--- src/rtl/wb_dest_select_buffer_if.sv ---
// Write-back destination buffer bus: the upstream push side and the downstream
// pop side, grouped so one modport gives the buffer's view.
interface wb_dest_select_buffer_if #(
   parameter int DATA_WIDTH     = 32,
   parameter int REG_ADDR_WIDTH = 5,
   parameter int SEL_WIDTH      = 2
);
   logic                      in_valid;
   logic                      in_ready;
   logic [SEL_WIDTH-1:0]      dst_sel;
   logic [REG_ADDR_WIDTH-1:0] rt_i;
   logic [REG_ADDR_WIDTH-1:0] rd_i;
   logic                      reg_write_i;
   logic [DATA_WIDTH-1:0]     result_i;
   logic [DATA_WIDTH-1:0]     link_addr_i;
   logic                      out_valid;
   logic                      out_ready;
   logic                      wb_we;
   logic [REG_ADDR_WIDTH-1:0] wb_addr;
   logic [DATA_WIDTH-1:0]     wb_data;
   logic [1:0]                occupancy;

   // Environment side: drives the EX/MEM push fields and the write-back ready.
   modport master (
      output in_valid, dst_sel, rt_i, rd_i, reg_write_i, result_i, link_addr_i, out_ready,
      input  in_ready, out_valid, wb_we, wb_addr, wb_data, occupancy
   );

   // Buffer side.
   modport slave (
      input  in_valid, dst_sel, rt_i, rd_i, reg_write_i, result_i, link_addr_i, out_ready,
      output in_ready, out_valid, wb_we, wb_addr, wb_data, occupancy
   );
endinterface

--- src/rtl/wb_dest_select_buffer.sv ---
// Write-back destination select (rt / rd / link register) feeding a 2-entry
// skid buffer. Selection happens at push time; outputs come only from registers.
module wb_dest_select_buffer #(
   parameter int DATA_WIDTH     = 32,
   parameter int REG_ADDR_WIDTH = 5,
   parameter int LINK_REG       = 31,
   parameter int SEL_WIDTH      = 2
) (
   input  logic                   clk,
   input  logic                   reset,
   input  logic                   flush,
   wb_dest_select_buffer_if.slave bus
);
   localparam logic [SEL_WIDTH-1:0]      SEL_RT    = SEL_WIDTH'(0);
   localparam logic [SEL_WIDTH-1:0]      SEL_RD    = SEL_WIDTH'(1);
   localparam logic [SEL_WIDTH-1:0]      SEL_LINK  = SEL_WIDTH'(2);
   localparam logic [REG_ADDR_WIDTH-1:0] LINK_ADDR = REG_ADDR_WIDTH'(LINK_REG);

   logic [DATA_WIDTH-1:0]     r_slot_data [2];
   logic [REG_ADDR_WIDTH-1:0] r_slot_addr [2];
   logic [1:0]                r_slot_we;
   logic                      r_rd_ptr;
   logic                      r_wr_ptr;
   logic [1:0]                r_count;

   logic                      w_push;
   logic                      w_pop;
   logic                      w_in_ready;
   logic                      w_out_valid;
   logic [REG_ADDR_WIDTH-1:0] w_sel_addr;
   logic [DATA_WIDTH-1:0]     w_sel_data;
   logic                      w_sel_we;

   assign w_in_ready  = (r_count < 2'd2);
   assign w_out_valid = (r_count != 2'd0);
   assign w_push      = bus.in_valid && w_in_ready;
   assign w_pop       = w_out_valid && bus.out_ready;

   // Destination/data selection; any code other than rt/rd/link is "no write"
   // with address 0, which the $zero check then turns into we=0.
   always_comb begin
      w_sel_addr = '0;
      w_sel_data = bus.result_i;
      case (bus.dst_sel)
         SEL_RT:   w_sel_addr = bus.rt_i;
         SEL_RD:   w_sel_addr = bus.rd_i;
         SEL_LINK: begin
            w_sel_addr = LINK_ADDR;
            w_sel_data = bus.link_addr_i;
         end
         default:  w_sel_addr = '0;
      endcase
      w_sel_we = bus.reg_write_i && (w_sel_addr != '0);
   end

   // Slot storage: written on every accepted push; a flushed push is harmless
   // because the count and pointers are cleared in the same cycle.
   always_ff @(posedge clk) begin
      if (w_push) begin
         r_slot_data[r_wr_ptr] <= w_sel_data;
         r_slot_addr[r_wr_ptr] <= w_sel_addr;
         r_slot_we[r_wr_ptr]   <= w_sel_we;
      end
   end

   // Occupancy and pointers; reset and flush both empty the buffer and win
   // over any push/pop in the same cycle.
   always_ff @(posedge clk) begin
      if (reset || flush) begin
         r_count  <= 2'd0;
         r_rd_ptr <= 1'b0;
         r_wr_ptr <= 1'b0;
      end else begin
         if (w_push) r_wr_ptr <= ~r_wr_ptr;
         if (w_pop)  r_rd_ptr <= ~r_rd_ptr;
         case ({w_push, w_pop})
            2'b10:   r_count <= r_count + 2'd1;
            2'b01:   r_count <= r_count - 2'd1;
            default: r_count <= r_count;
         endcase
      end
   end

   assign bus.in_ready  = w_in_ready;
   assign bus.out_valid = w_out_valid;
   assign bus.occupancy = r_count;
   assign bus.wb_we     = w_out_valid ? r_slot_we[r_rd_ptr]   : 1'b0;
   assign bus.wb_addr   = w_out_valid ? r_slot_addr[r_rd_ptr] : '0;
   assign bus.wb_data   = w_out_valid ? r_slot_data[r_rd_ptr] : '0;
endmodule

--- src/flat_wrapper.sv ---
// flat-port wrapper written by rule: the top's interface ports become plain ports
module wb_dest_select_buffer_flat 
#(
   parameter int DATA_WIDTH     = 32,
   parameter int REG_ADDR_WIDTH = 5,
   parameter int LINK_REG       = 31,
   parameter int SEL_WIDTH      = 2
)
  (clk, reset, flush, bus_in_valid, bus_dst_sel, bus_rt_i, bus_rd_i, bus_reg_write_i, bus_result_i, bus_link_addr_i, bus_out_ready, bus_in_ready, bus_out_valid, bus_wb_we, bus_wb_addr, bus_wb_data, bus_occupancy);
  wb_dest_select_buffer_if #(.DATA_WIDTH(DATA_WIDTH), .REG_ADDR_WIDTH(REG_ADDR_WIDTH), .SEL_WIDTH(SEL_WIDTH)) bus_i ();
  input  logic clk;
  input  logic reset;
  input  logic flush;
  input wire logic [$bits(bus_i.in_valid)-1:0] bus_in_valid;
  input wire logic [$bits(bus_i.dst_sel)-1:0] bus_dst_sel;
  input wire logic [$bits(bus_i.rt_i)-1:0] bus_rt_i;
  input wire logic [$bits(bus_i.rd_i)-1:0] bus_rd_i;
  input wire logic [$bits(bus_i.reg_write_i)-1:0] bus_reg_write_i;
  input wire logic [$bits(bus_i.result_i)-1:0] bus_result_i;
  input wire logic [$bits(bus_i.link_addr_i)-1:0] bus_link_addr_i;
  input wire logic [$bits(bus_i.out_ready)-1:0] bus_out_ready;
  output wire logic [$bits(bus_i.in_ready)-1:0] bus_in_ready;
  output wire logic [$bits(bus_i.out_valid)-1:0] bus_out_valid;
  output wire logic [$bits(bus_i.wb_we)-1:0] bus_wb_we;
  output wire logic [$bits(bus_i.wb_addr)-1:0] bus_wb_addr;
  output wire logic [$bits(bus_i.wb_data)-1:0] bus_wb_data;
  output wire logic [$bits(bus_i.occupancy)-1:0] bus_occupancy;
  assign bus_i.in_valid = bus_in_valid;
  assign bus_i.dst_sel = bus_dst_sel;
  assign bus_i.rt_i = bus_rt_i;
  assign bus_i.rd_i = bus_rd_i;
  assign bus_i.reg_write_i = bus_reg_write_i;
  assign bus_i.result_i = bus_result_i;
  assign bus_i.link_addr_i = bus_link_addr_i;
  assign bus_i.out_ready = bus_out_ready;
  assign bus_in_ready = bus_i.in_ready;
  assign bus_out_valid = bus_i.out_valid;
  assign bus_wb_we = bus_i.wb_we;
  assign bus_wb_addr = bus_i.wb_addr;
  assign bus_wb_data = bus_i.wb_data;
  assign bus_occupancy = bus_i.occupancy;
  wb_dest_select_buffer #(.DATA_WIDTH(DATA_WIDTH), .REG_ADDR_WIDTH(REG_ADDR_WIDTH), .LINK_REG(LINK_REG), .SEL_WIDTH(SEL_WIDTH)) u_core (.clk(clk), .reset(reset), .flush(flush), .bus(bus_i));
endmodule
--- config.mk ---
export PLATFORM = ihp-sg13g2
export DESIGN_NAME = wb_dest_select_buffer_flat
export DESIGN_NICKNAME = d
export VERILOG_FILES = /design/src/rtl/wb_dest_select_buffer_if.sv /design/src/rtl/wb_dest_select_buffer.sv /design/src/flat_wrapper.sv
export SDC_FILE = /design/constraint.sdc
export NUM_CORES = 1
export LEC_CHECK = 0
export BUFFER_PORTS_ARGS = -buffer_cell sg13g2_buf_2
export CORE_MARGIN = 22
export CORE_UTILIZATION = 60
export CTS_BUF_LIST = sg13g2_buf_8
export DETAILED_ROUTE_END_ITERATION = 8
export GPL_TIMING_DRIVEN = 0
export PLACE_DENSITY_LB_ADDON = 0.3
export SYNTH_ARGS = -nofsm -noshare
export SYNTH_HDL_FRONTEND = slang
export SYNTH_SLANG_ARGS = --single-unit
--- constraint.sdc ---
create_clock -name clk -period 2.27 [get_ports clk]
set_clock_uncertainty 0.15 [all_clocks]
set_input_delay 0.1135 -clock clk [delete_from_list [all_inputs] [get_ports clk]]
set_output_delay 0.1135 -clock clk [all_outputs]
set_load 0.01 [all_outputs]
==> results.toml, run 1 <==
[critical_path]
required_ps = 2010
crit_type = "register to output pin"
r2r_setup_slack_ps = 730
worstReg2RegEnd = "u_core.r_slot_data[1][19]"
rr_startpoint = "u_core.bus.occupancy[1]"
crit_path_cell_trace = "nor2_1 > buf_2 > buf_1 > buf_2 > buf_1 > a21oi_1 > buf_2"
crit_slowest_cell = "dfrbpq_1"
worstPathArrival_ps = 1430
cp_top_family = "buffers and inverters"
crit_path_start_kind = "register"
worstSetupEndpointType = "output pin"
crit_path_frequent_cell = "buf_2"
crit_path_max_incr_delay_ps = 220
rr_worst_depth = 8
worstPathMaxFanout = 8
crit_buf_inv = 5

[status]
violations = "fanout limit"
status = "finished with violations"

[grt]
metal2_usage = 0.3148
grt_pass1_wl_um = 32410
grt_overflow = 0
gr-usage-all-layers = 0.1134
antenna_found_initial = 0
metal3_usage = 0.1547
grt.busiest_layer = "Metal2"
grt_pass1_vias = 4519
metal4_usage = 0.004074
grt_max_degree = 17

[finish]
regArea_sq_um = 3968
antenna_cells = 0
area_growth_pct = 42.76
multi_input_area_sq_um = 3375
final_nets = 890
drive_gt1_frac = 0.2473
fill_cells = 439

[yosys]
yosysSeqAreaShare = 0.4915
ys.warnings.count = 1
syn_avg_cell_area_sq_um = 16.48
synth.distinct_cells = 26
synth_commonest_cells = "81 x dfrbpq_1, 80 x nand2_1, 77 x a21oi_1"
synth_most_common_cell = "dfrbpq_1"
synth_comb_area_leader = "simple AND/OR/NAND/NOR gates"
yosysTopAreaCellShare = 0.4915
muxShareOfSynthArea = 0.02022
netlist_top_cells_area = "dfrbpq_1 49%, a21oi_1 8.7%, nand2_1 7.2%"
synth_area_sq_um = 8074
synth-simple-area-share = 0.2092
ys_ff_latch = 81
synth_top_flop_cell = "dfrbpq_1"
synth_compound_area_frac = 0.1867
synth-xor-area-share = 0.001798
synthCells = 490
synth_top_area_cell = "dfrbpq_1"

[cts]
cts.sinks = 81
cts-buffers-inserted = 17
h-tree-depth = 4
post_cts_resized = 0
clk_latency_ps = 230
path_clk_slew_ps = 30
cts_max_path_buffers = 2
cts_tree = "built"
clockRootBuffer = "buf_8"

[floorplan]
fp.dieW_um = 160.0
start_util = 0.6155
die_y_um = 160.0
nWellTaps = 0
core_sq_um = 13120
boundaryPins = 124
row_count = 30
fp.dieArea_sq_um = 25600

[timing]
setup_violations = 0
drv_slew = 0
fin_setup_tns_ps = 0
hold_slack_ps = 6.065
relSlewSlack = 0.8713
fin_crit_sh = 0.7476
drv_fanout = 1
max_freq_ghz = 0.5892
timing_hold_violations_final = 0
grt_setup_unrepaired = "no"
finalCriticalPeriod_ps = 1697
worst-slew-pin-transition_ps = 322.7

[drt]
post_drt_wl_per_cell_um = 25.85
drt_iter0_drc = 238
vias_per_cell = 5.428
first_pass_iters = 4
vias = 4456
final_antenna_net_count = 0
wl_um = 21220
drc = 0

[placed_design]
gp_congestion = 0.5594
io_buffers = 121
hpwl_um = 15480

[min_path]
min_from = "bus_result_i[31]"
min_path_type = "input port to register"
worstHoldPathCells = 3
hold_end = "u_core.r_slot_data[0][31]"

[power]
ir_drop_uv = 16620
pwr_density_cell_nw_per_um2 = 330.4
power.leakage_uw = 0.2120

[run]
max_cap_violations = 0
==> worst reg2reg max path, stage by stage (launching register included) <==
cell and delay (ps):
dfrbpq_1 230, inv_2 60, nand3_1 70, buf_4 110, buf_1 270, buf_8 160, buf_1 180, nand2_1 120
o21ai_1 60
==> registers in the layout, summed over array words and instances, names as in the netlist, named ones only <==
| register | flops |
|---|---|
| u_core.r_rd_ptr | 1 |
| u_core.r_wr_ptr | 1 |
| u_core.bus.occupancy | 2 |
| u_core.r_slot_addr | 10 |
| u_core.r_slot_data | 64 |
| u_core.r_slot_we | 2 |
==> routing by layer <==
metal | share of wire | wire length (um)
Metal2 | 0.57 | 12000
Metal5 | 0 | 0
Metal3 | 0.39 | 8189
Metal4 | 0.049 | 1036
==> per-stage QoR <==
step	power [uW]	instance area (sq um)	cells	setup WS, ps	utilization
2_1_floorplan	2575	8655	570	1258	-
3_3_place_gp	2705	9752	691	1143	0.7434
3_5_place_dp	2753	9999	725	745.6	0.7622
4_1_cts	3791	11510	820	536.4	0.8775
5_1_grt	3930	11530	821	411.7	0.8787
6_report	3808	11530	821	572.8	0.8787
==> cell usage in the layout, fill, tap and decap left out, types with 3 or more instances in the layout <==
cell type and count:
buf_2 129, dfrbpq_1 81, tiehi 81, nand2_1 80, a21oi_1 77, dlygate4sd3_1 64
nor2_1 44, buf_1 43, nand2b_1 40, o21ai_1 40, and2_1 33, a21oi_2 30
buf_8 28, inv_1 16, mux2_1 9, buf_4 6, buf_16 5, nor2b_1 3
==> area by class of cell <==
cell class,instances,area share
clock buffers,17,0.03479
clock inverters,15,0.007083
repair buffers,219,0.2073
multi-input cells,367,0.2928
plain buffers,39,0.06170
inverters,2,0.001102
tie cells,81,0.05100
flip-flops and latches,81,0.3442
==> logic make-up (layout without fill, tap and decap cells) <==
kind of cell,after synthesis,count (layout)
DFF,81,81
other,1,81
and+or+nand+nor,209,209
muxes,9,9
xor gates and xnor gates,1,1
AOI/OAI and AO/OA,148,148
buffers and inverters,41,292
==> where the power goes <==
part | internal (uW) | switching [uW]
logic | 279 | 251
registers | 2220 | 83.6
clock network | 565 | 405
==> worst max-delay path by stage <==
stage                                       start                   endpoint  slack [ps]  cells after the start
after global routing      u_core.bus.occupancy[1]            bus_wb_data[25]         410                      7
after detailed placement  u_core.bus.occupancy[1]  u_core.r_slot_data[1][25]         750                      8
after global placement    u_core.bus.occupancy[1]            bus_wb_data[25]        1140                      5
after CTS                 u_core.bus.occupancy[1]            bus_wb_data[25]         540                      7
final                     u_core.bus.occupancy[1]            bus_wb_data[25]         570                      7
after floorplan           u_core.bus.occupancy[1]   u_core.r_slot_addr[1][1]        1260                      5
==> timing repair <==
action | CTS | global route
setup buffers | 0 | 0
hold endpoints to repair | 66 | 1
hold buffers | 63 | 1
No activity file was read; power rests on OpenSTA's default activity.
==> inputs of run 2 (changes only) <==
--- a/config.mk
+++ b/config.mk
@@ -7,7 +7,7 @@
 export LEC_CHECK = 0
 export BUFFER_PORTS_ARGS = -buffer_cell sg13g2_buf_2
 export CORE_MARGIN = 22
-export CORE_UTILIZATION = 60
+export CORE_UTILIZATION = 50
 export CTS_BUF_LIST = sg13g2_buf_8
 export DETAILED_ROUTE_END_ITERATION = 8
 export GPL_TIMING_DRIVEN = 0
==> constraint.sdc (replaced) <==
create_clock -name clk -period 1.5 [get_ports clk]
set_clock_uncertainty 0.15 [all_clocks]
set_input_delay 0.075 -clock clk [delete_from_list [all_inputs] [get_ports clk]]
set_output_delay 0.075 -clock clk [all_outputs]
set_load 0.01 [all_outputs]
==> run 2 against run 1 <==
  * The run still ends with fanout limit unresolved
  * Global-route usage shrank 1.8 points
  * Clock power up 50%
  * Combinational power up 50%
  * Cell area rose by 1.0%
  * Cell count up 0.49%
  * First-iteration DRC count decreased by 21%
  * Sequential power up 51%
  * Non-clock buffer count rose by 4
  * Die area up 14%
  * Power grew 51%
  * Worst hold slack lost 1.7 ps
  * Critical path type is now input port to register
==> results.toml, run 2 (synthesis results as in run 1) <==
[finish]
final_nets = 894
antenna_cells = 0
area_growth_pct = 44.20
drive_gt1_frac = 0.2679
regArea_sq_um = 3970
multi_input_area_sq_um = 3378
layout_common_cells = "142 x buf_2, 81 x tiehi, 80 x nand2_1, 80 x dfrbpq_1, 77 x a21oi_1"
reg_top3 = "u_core.r_slot_data: 64 flops, u_core.r_slot_addr: 10 flops"
fill_cells = 736
largest_reg_flops = 64
final_common_cell = "buf_2"
largest_register = "u_core.r_slot_data"

[floorplan]
nWellTaps = 0
boundaryPins = 124
fp.dieW_um = 171.1
core_sq_um = 15810
start_util = 0.5108
row_count = 33
fp.dieArea_sq_um = 29270
die_y_um = 171.1

[grt]
antenna_found_initial = 0
grt_overflow = 0
grt_pass1_wl_um = 31180
grt_max_degree = 17
grt_pass1_vias = 4492
gr-usage-all-layers = 0.09507

[placed_design]
place_worst_setup_slack_ps = -85.32
io_buffers = 121
hpwl_um = 15390
gp_congestion = 0.5270

[timing]
timing_hold_violations_final = 0
fin_crit_sh = 0.9375
drv_fanout = 1
worst_slack_ps = 93.74
worst-slew-pin-transition_ps = 231.7
grt_setup_unrepaired = "no"
relSlewSlack = 0.9076
max_freq_ghz = 0.7111
finalCriticalPeriod_ps = 1406
setup_violations = 0
drv_slew = 0
fin_setup_tns_ps = 0

[cts]
clockRootBuffer = "buf_8"
cts-buffers-inserted = 17
cts_max_path_buffers = 2
path_clk_slew_ps = 30
h-tree-depth = 4
cts_tree = "built"
clk_latency_ps = 230
cts.sinks = 81

[critical_path]
worstSetupEndpointType = "register"
worstPathArrival_ps = 1360
crit_slowest_cell = "dlygate4sd3_1"
required_ps = 1450
crit_path_cell_trace = "buf_16 > buf_1 > nor2b_2 > buf_8 > buf_16 > buf_1 > and2_1 > a21oi_2 > dlygate4sd3_1 > o21ai_1"
crit_path_max_incr_delay_ps = 400
crit_type = "input port to register"
worstPathMaxFanout = 8
crit_path_start_kind = "input port"
r2r_setup_slack_ps = 170

[power]
power.leakage_uw = 0.3554
p_total_uw = 5737
ir_drop_uv = 7825
pwr_density_cell_nw_per_um2 = 492.7

[drt]
final_antenna_net_count = 0
vias_per_cell = 5.235
post_drt_wl_per_cell_um = 24.69
vias = 4319
drt_iter0_drc = 189
wl_um = 20370
drc = 0
first_pass_iters = 4

[status]
violations = "fanout limit"
status = "finished with violations"

[min_path]
min_path_type = "input port to register"

[run]
max_cap_violations = 0
==> run 2: cell count changes in the layout (fill, tap and decap cells not counted) <==
cell           previous run  this run
buf_1                    43        27
buf_2                   129       142
dlygate4sd3_1            64        68
buf_4                     6         9
dfrbpq_1                 81        80
dfrbpq_2                  0         1
nor2_1                   44        43
nor2_2                    1         2
==> run 2: path summary, 6_finish.rpt <==
kind,endpoint,cells after the start,startpoint
max,u_core.r_slot_data[1][8],10,bus_dst_sel[0]
max reg2reg,u_core.r_slot_addr[1][2],7,u_core.bus.occupancy[1]
min reg2reg,u_core.r_slot_data[1][14],2,u_core.r_slot_data[1][14]
min,u_core.r_slot_addr[1][4],3,bus_dst_sel[0]
==> run 2: cell type report <==
class | count | share of cell area
Sequential cell | 81 | 0.3410
Tie cell | 81 | 0.05049
Timing Repair Buffer | 223 | 0.2147
Inverter | 2 | 0.001091
Buffer | 39 | 0.06109
Multi-Input combinational cell | 367 | 0.2902
Clock buffer | 17 | 0.03444
Clock inverter | 15 | 0.007013
==> run 2: power by group <==
group,switching [uW],total (uW),internal [uW]
clock network,601,1460,855
registers,120,3490,3370
logic,366,795,429
==> run 2: metal layers <==
| layer | up-vias | global-route usage | wire [um] |
|---|---|---|---|
| Metal1 | 2261 | - | - |
| Metal2 | 1928 | 0.2567 | 11510 |
| Metal3 | 130 | 0.1366 | 8064 |
| Metal4 | 0 | 0.001723 | 795 |
| Metal5 | - | 0 | 0 |
==> run 2: worst max-delay path, delay by kind of cell <==
family | cells | cell delay (ps)
buffers and inverters | 6 | 930
AOI/OAI and AO/OA | 2 | 110
and+or+nand+nor | 2 | 230
==> run 2: metrics by stage <==
step | utilization | cells | cell area, sq um | hold WS (ps)
finish | 0.7366 | 825 | 11640 | 4.316
global route | 0.7366 | 825 | 11640 | 2.775
CTS | 0.7347 | 825 | 11610 | 0.5079
detailed placement | 0.6326 | 725 | 9999 | 126.1
global placement | 0.6170 | 691 | 9752 | 121.0
floorplan | - | 570 | 8655 | 41.84
==> run 2: timing repair <==
item / 4_1_cts / 5_1_grt
setup buffers: 0 / 0
hold buffers: 68 / 0
resized for setup: 10 / 11
gates cloned: 0 / 0
endpoints found under the setup margin: 31 / 55
hold endpoints to repair: 71 / 0
pin swaps: 0 / 0
==> inputs of run 3 (changes only) <==
--- a/config.mk
+++ b/config.mk
@@ -7,10 +7,11 @@
 export LEC_CHECK = 0
 export BUFFER_PORTS_ARGS = -buffer_cell sg13g2_buf_2
 export CORE_MARGIN = 22
-export CORE_UTILIZATION = 50
+export CORE_UTILIZATION = 42
 export CTS_BUF_LIST = sg13g2_buf_8
 export DETAILED_ROUTE_END_ITERATION = 8
 export GPL_TIMING_DRIVEN = 0
+export HOLD_SLACK_MARGIN = 0.12
 export PLACE_DENSITY_LB_ADDON = 0.3
 export SYNTH_ARGS = -nofsm -noshare
 export SYNTH_HDL_FRONTEND = slang
==> run 3 against run 2 <==
  * The flow still finishes with violations (fanout limit)
  * Core utilization is 10 points lower
  * Via count shrank 0.76%
  * Global-route usage fell by 1.2 points
  * Non-clock buffer count up 17
  * Count of clock-buffer cells in the layout unchanged
  * Power up 0.37%
  * Critical path depth shrank 3
  * Worst hold slack improved by 130 ps
  * Die area up 14%
  * Critical endpoint is now u_core.r_slot_we[1]
==> results.toml, run 3 (synthesis results as in run 1) <==
[status]
violations = "fanout limit"
status = "finished with violations"

[finish]
largest_register = "u_core.r_slot_data"
drive_gt1_frac = 0.2625
final_cell_count_no_fill = 842
fin_area_sq_um = 11940
antenna_cells = 0
final_nets = 911
reg_top3 = "u_core.r_slot_data: 64 flops, u_core.r_slot_addr: 10 flops"
fill_cells = 963
area_growth_pct = 47.89
final_common_cell = "buf_2"
largest_reg_flops = 64
layout_common_cells = "140 x buf_2, 85 x dlygate4sd3_1, 81 x dfrbpq_1, 81 x tiehi, 80 x nand2_1"

[floorplan]
start_util = 0.4292
nWellTaps = 0
die_y_um = 182.7
fp.dieW_um = 182.7
row_count = 36
fp.dieArea_sq_um = 33360
core_sq_um = 18810
boundaryPins = 124

[critical_path]
crit_path_max_incr_delay_ps = 430
crit_path_cell_trace = "buf_16 > dlygate4sd3_1 > nor2b_2 > and2_1 > a22oi_1 > dlygate4sd3_1 > o21ai_1"
crit_slowest_cell = "dlygate4sd3_1"
crit_path_frequent_cell = "dlygate4sd3_1"
required_ps = 1450
worstPathMaxFanout = 6
worstSetupEndpointType = "register"
crit_path_start_kind = "input port"
worstPathArrival_ps = 1390
crit_type = "input port to register"

[timing]
finalCriticalPeriod_ps = 1440
worst-slew-pin-transition_ps = 296.5
relSlewSlack = 0.8818
timing_hold_violations_final = 0
max_freq_ghz = 0.6946
setup_violations = 0
fin_crit_sh = 0.9597
drv_slew = 0
drv_fanout = 1
grt_setup_unrepaired = "no"
worst_slack_ps = 60.42
fin_setup_tns_ps = 0

[drt]
drc = 0
post_drt_wl_per_cell_um = 23.86
metal2Wirelength_um = 11570
final_antenna_net_count = 0
first_pass_iters = 4
vias = 4286
wl_metal3_um = 8061
drt_iter0_drc = 232
wl_um = 20090
wl_metal4_um = 460
vias_per_cell = 5.090

[cts]
cts_setup_buffers = 0
cts.sinks = 81
cts-buffers-inserted = 17
h-tree-depth = 4
path_clk_slew_ps = 30
cts_tree = "built"
clk_latency_ps = 230
clockRootBuffer = "buf_8"
cts_max_path_buffers = 2

[power]
swShare = 0.1873
p_int_uw = 4679
p_total_uw = 5758
comb_power_share = 0.142
ir_drop_uv = 7147
pwr-share-clk = 0.253
p_sw_uw = 1079
power.leakage_uw = 0.5287
p_seq_frac = 0.605
pwr_density_cell_nw_per_um2 = 482.2

[placed_design]
io_buffers = 121
gp_congestion = 0.5276
place_worst_setup_slack_ps = -104.3
placedCellCount = 725
hpwl_um = 15420
placed_cell_area_sq_um = 9999

[grt]
grt_overflow = 0
grt_max_degree = 17
grt_pass1_wl_um = 30930
antenna_found_initial = 0
grt_pass1_vias = 4506
gr-usage-all-layers = 0.08271

[min_path]
min_path_type = "register to register"

[run]
max_cap_violations = 0
[run 3: timing repair]
action                                 4_1_cts  5_1_grt
gates resized for setup                      9       14
endpoints found under the hold margin       81        0
setup endpoints to repair                   47       60
gates cloned                                 0        0
hold buffers                                85        0
[run 3: path summary, 6_finish.rpt]
path              slack [ps]                 startpoint                   endpoint  depth (start not counted)
hold / removal           130  u_core.r_slot_data[1][25]  u_core.r_slot_data[1][25]                          2
hold reg to reg          130  u_core.r_slot_data[1][25]  u_core.r_slot_data[1][25]                          2
setup reg to reg         130    u_core.bus.occupancy[1]   u_core.r_slot_addr[1][1]                          7
setup / recovery          60             bus_dst_sel[1]        u_core.r_slot_we[1]                          7
[run 3: power by group through the flow]
stage	registers [uW]	clock network, uW	logic (uW)
global route	3510	1570	907
floorplan	3470	0	424
global placement	3490	0	614
finish	3480	1460	818
detailed placement	3510	0	652
CTS	3480	1490	810
[run 3: per-stage QoR]
| stage | util | hold slack (ps) |
|---|---|---|
| floorplan | - | 41.84 |
| global placement | 0.5184 | 121.0 |
| detailed placement | 0.5315 | 126.2 |
| CTS | 0.6319 | 134.9 |
| global route | 0.6347 | 151.9 |
| finish | 0.6347 | 131.6 |
[run 3: layout make-up]
cell class | count | area [sq um] | area share
sequential | 81 | 3968 | 0.3323
multi-input combinational | 367 | 3389 | 0.2838
timing repair buffer | 240 | 2787 | 0.2334
buffer | 39 | 713.1 | 0.05972
tie | 81 | 587.9 | 0.04923
clock buffer | 17 | 401.0 | 0.03358
clock inverter | 15 | 81.65 | 0.006838
inverter | 2 | 12.70 | 0.001064
[run 3: per-layer routing]
metal   track usage  part of all wire  up-vias
Metal1            -                 -     2298
Metal2       0.2218              0.58     1903
Metal3       0.1184              0.40       85
Metal4     0.003385             0.023        0
Metal5            0                 0        -
[run 3: critical path: cells and delay by family]
kind | cells | cell delay, ps
buffers and inverters | 3 | 900
and+or+nand+nor | 2 | 250
AOI/OAI and AO/OA | 2 | 160
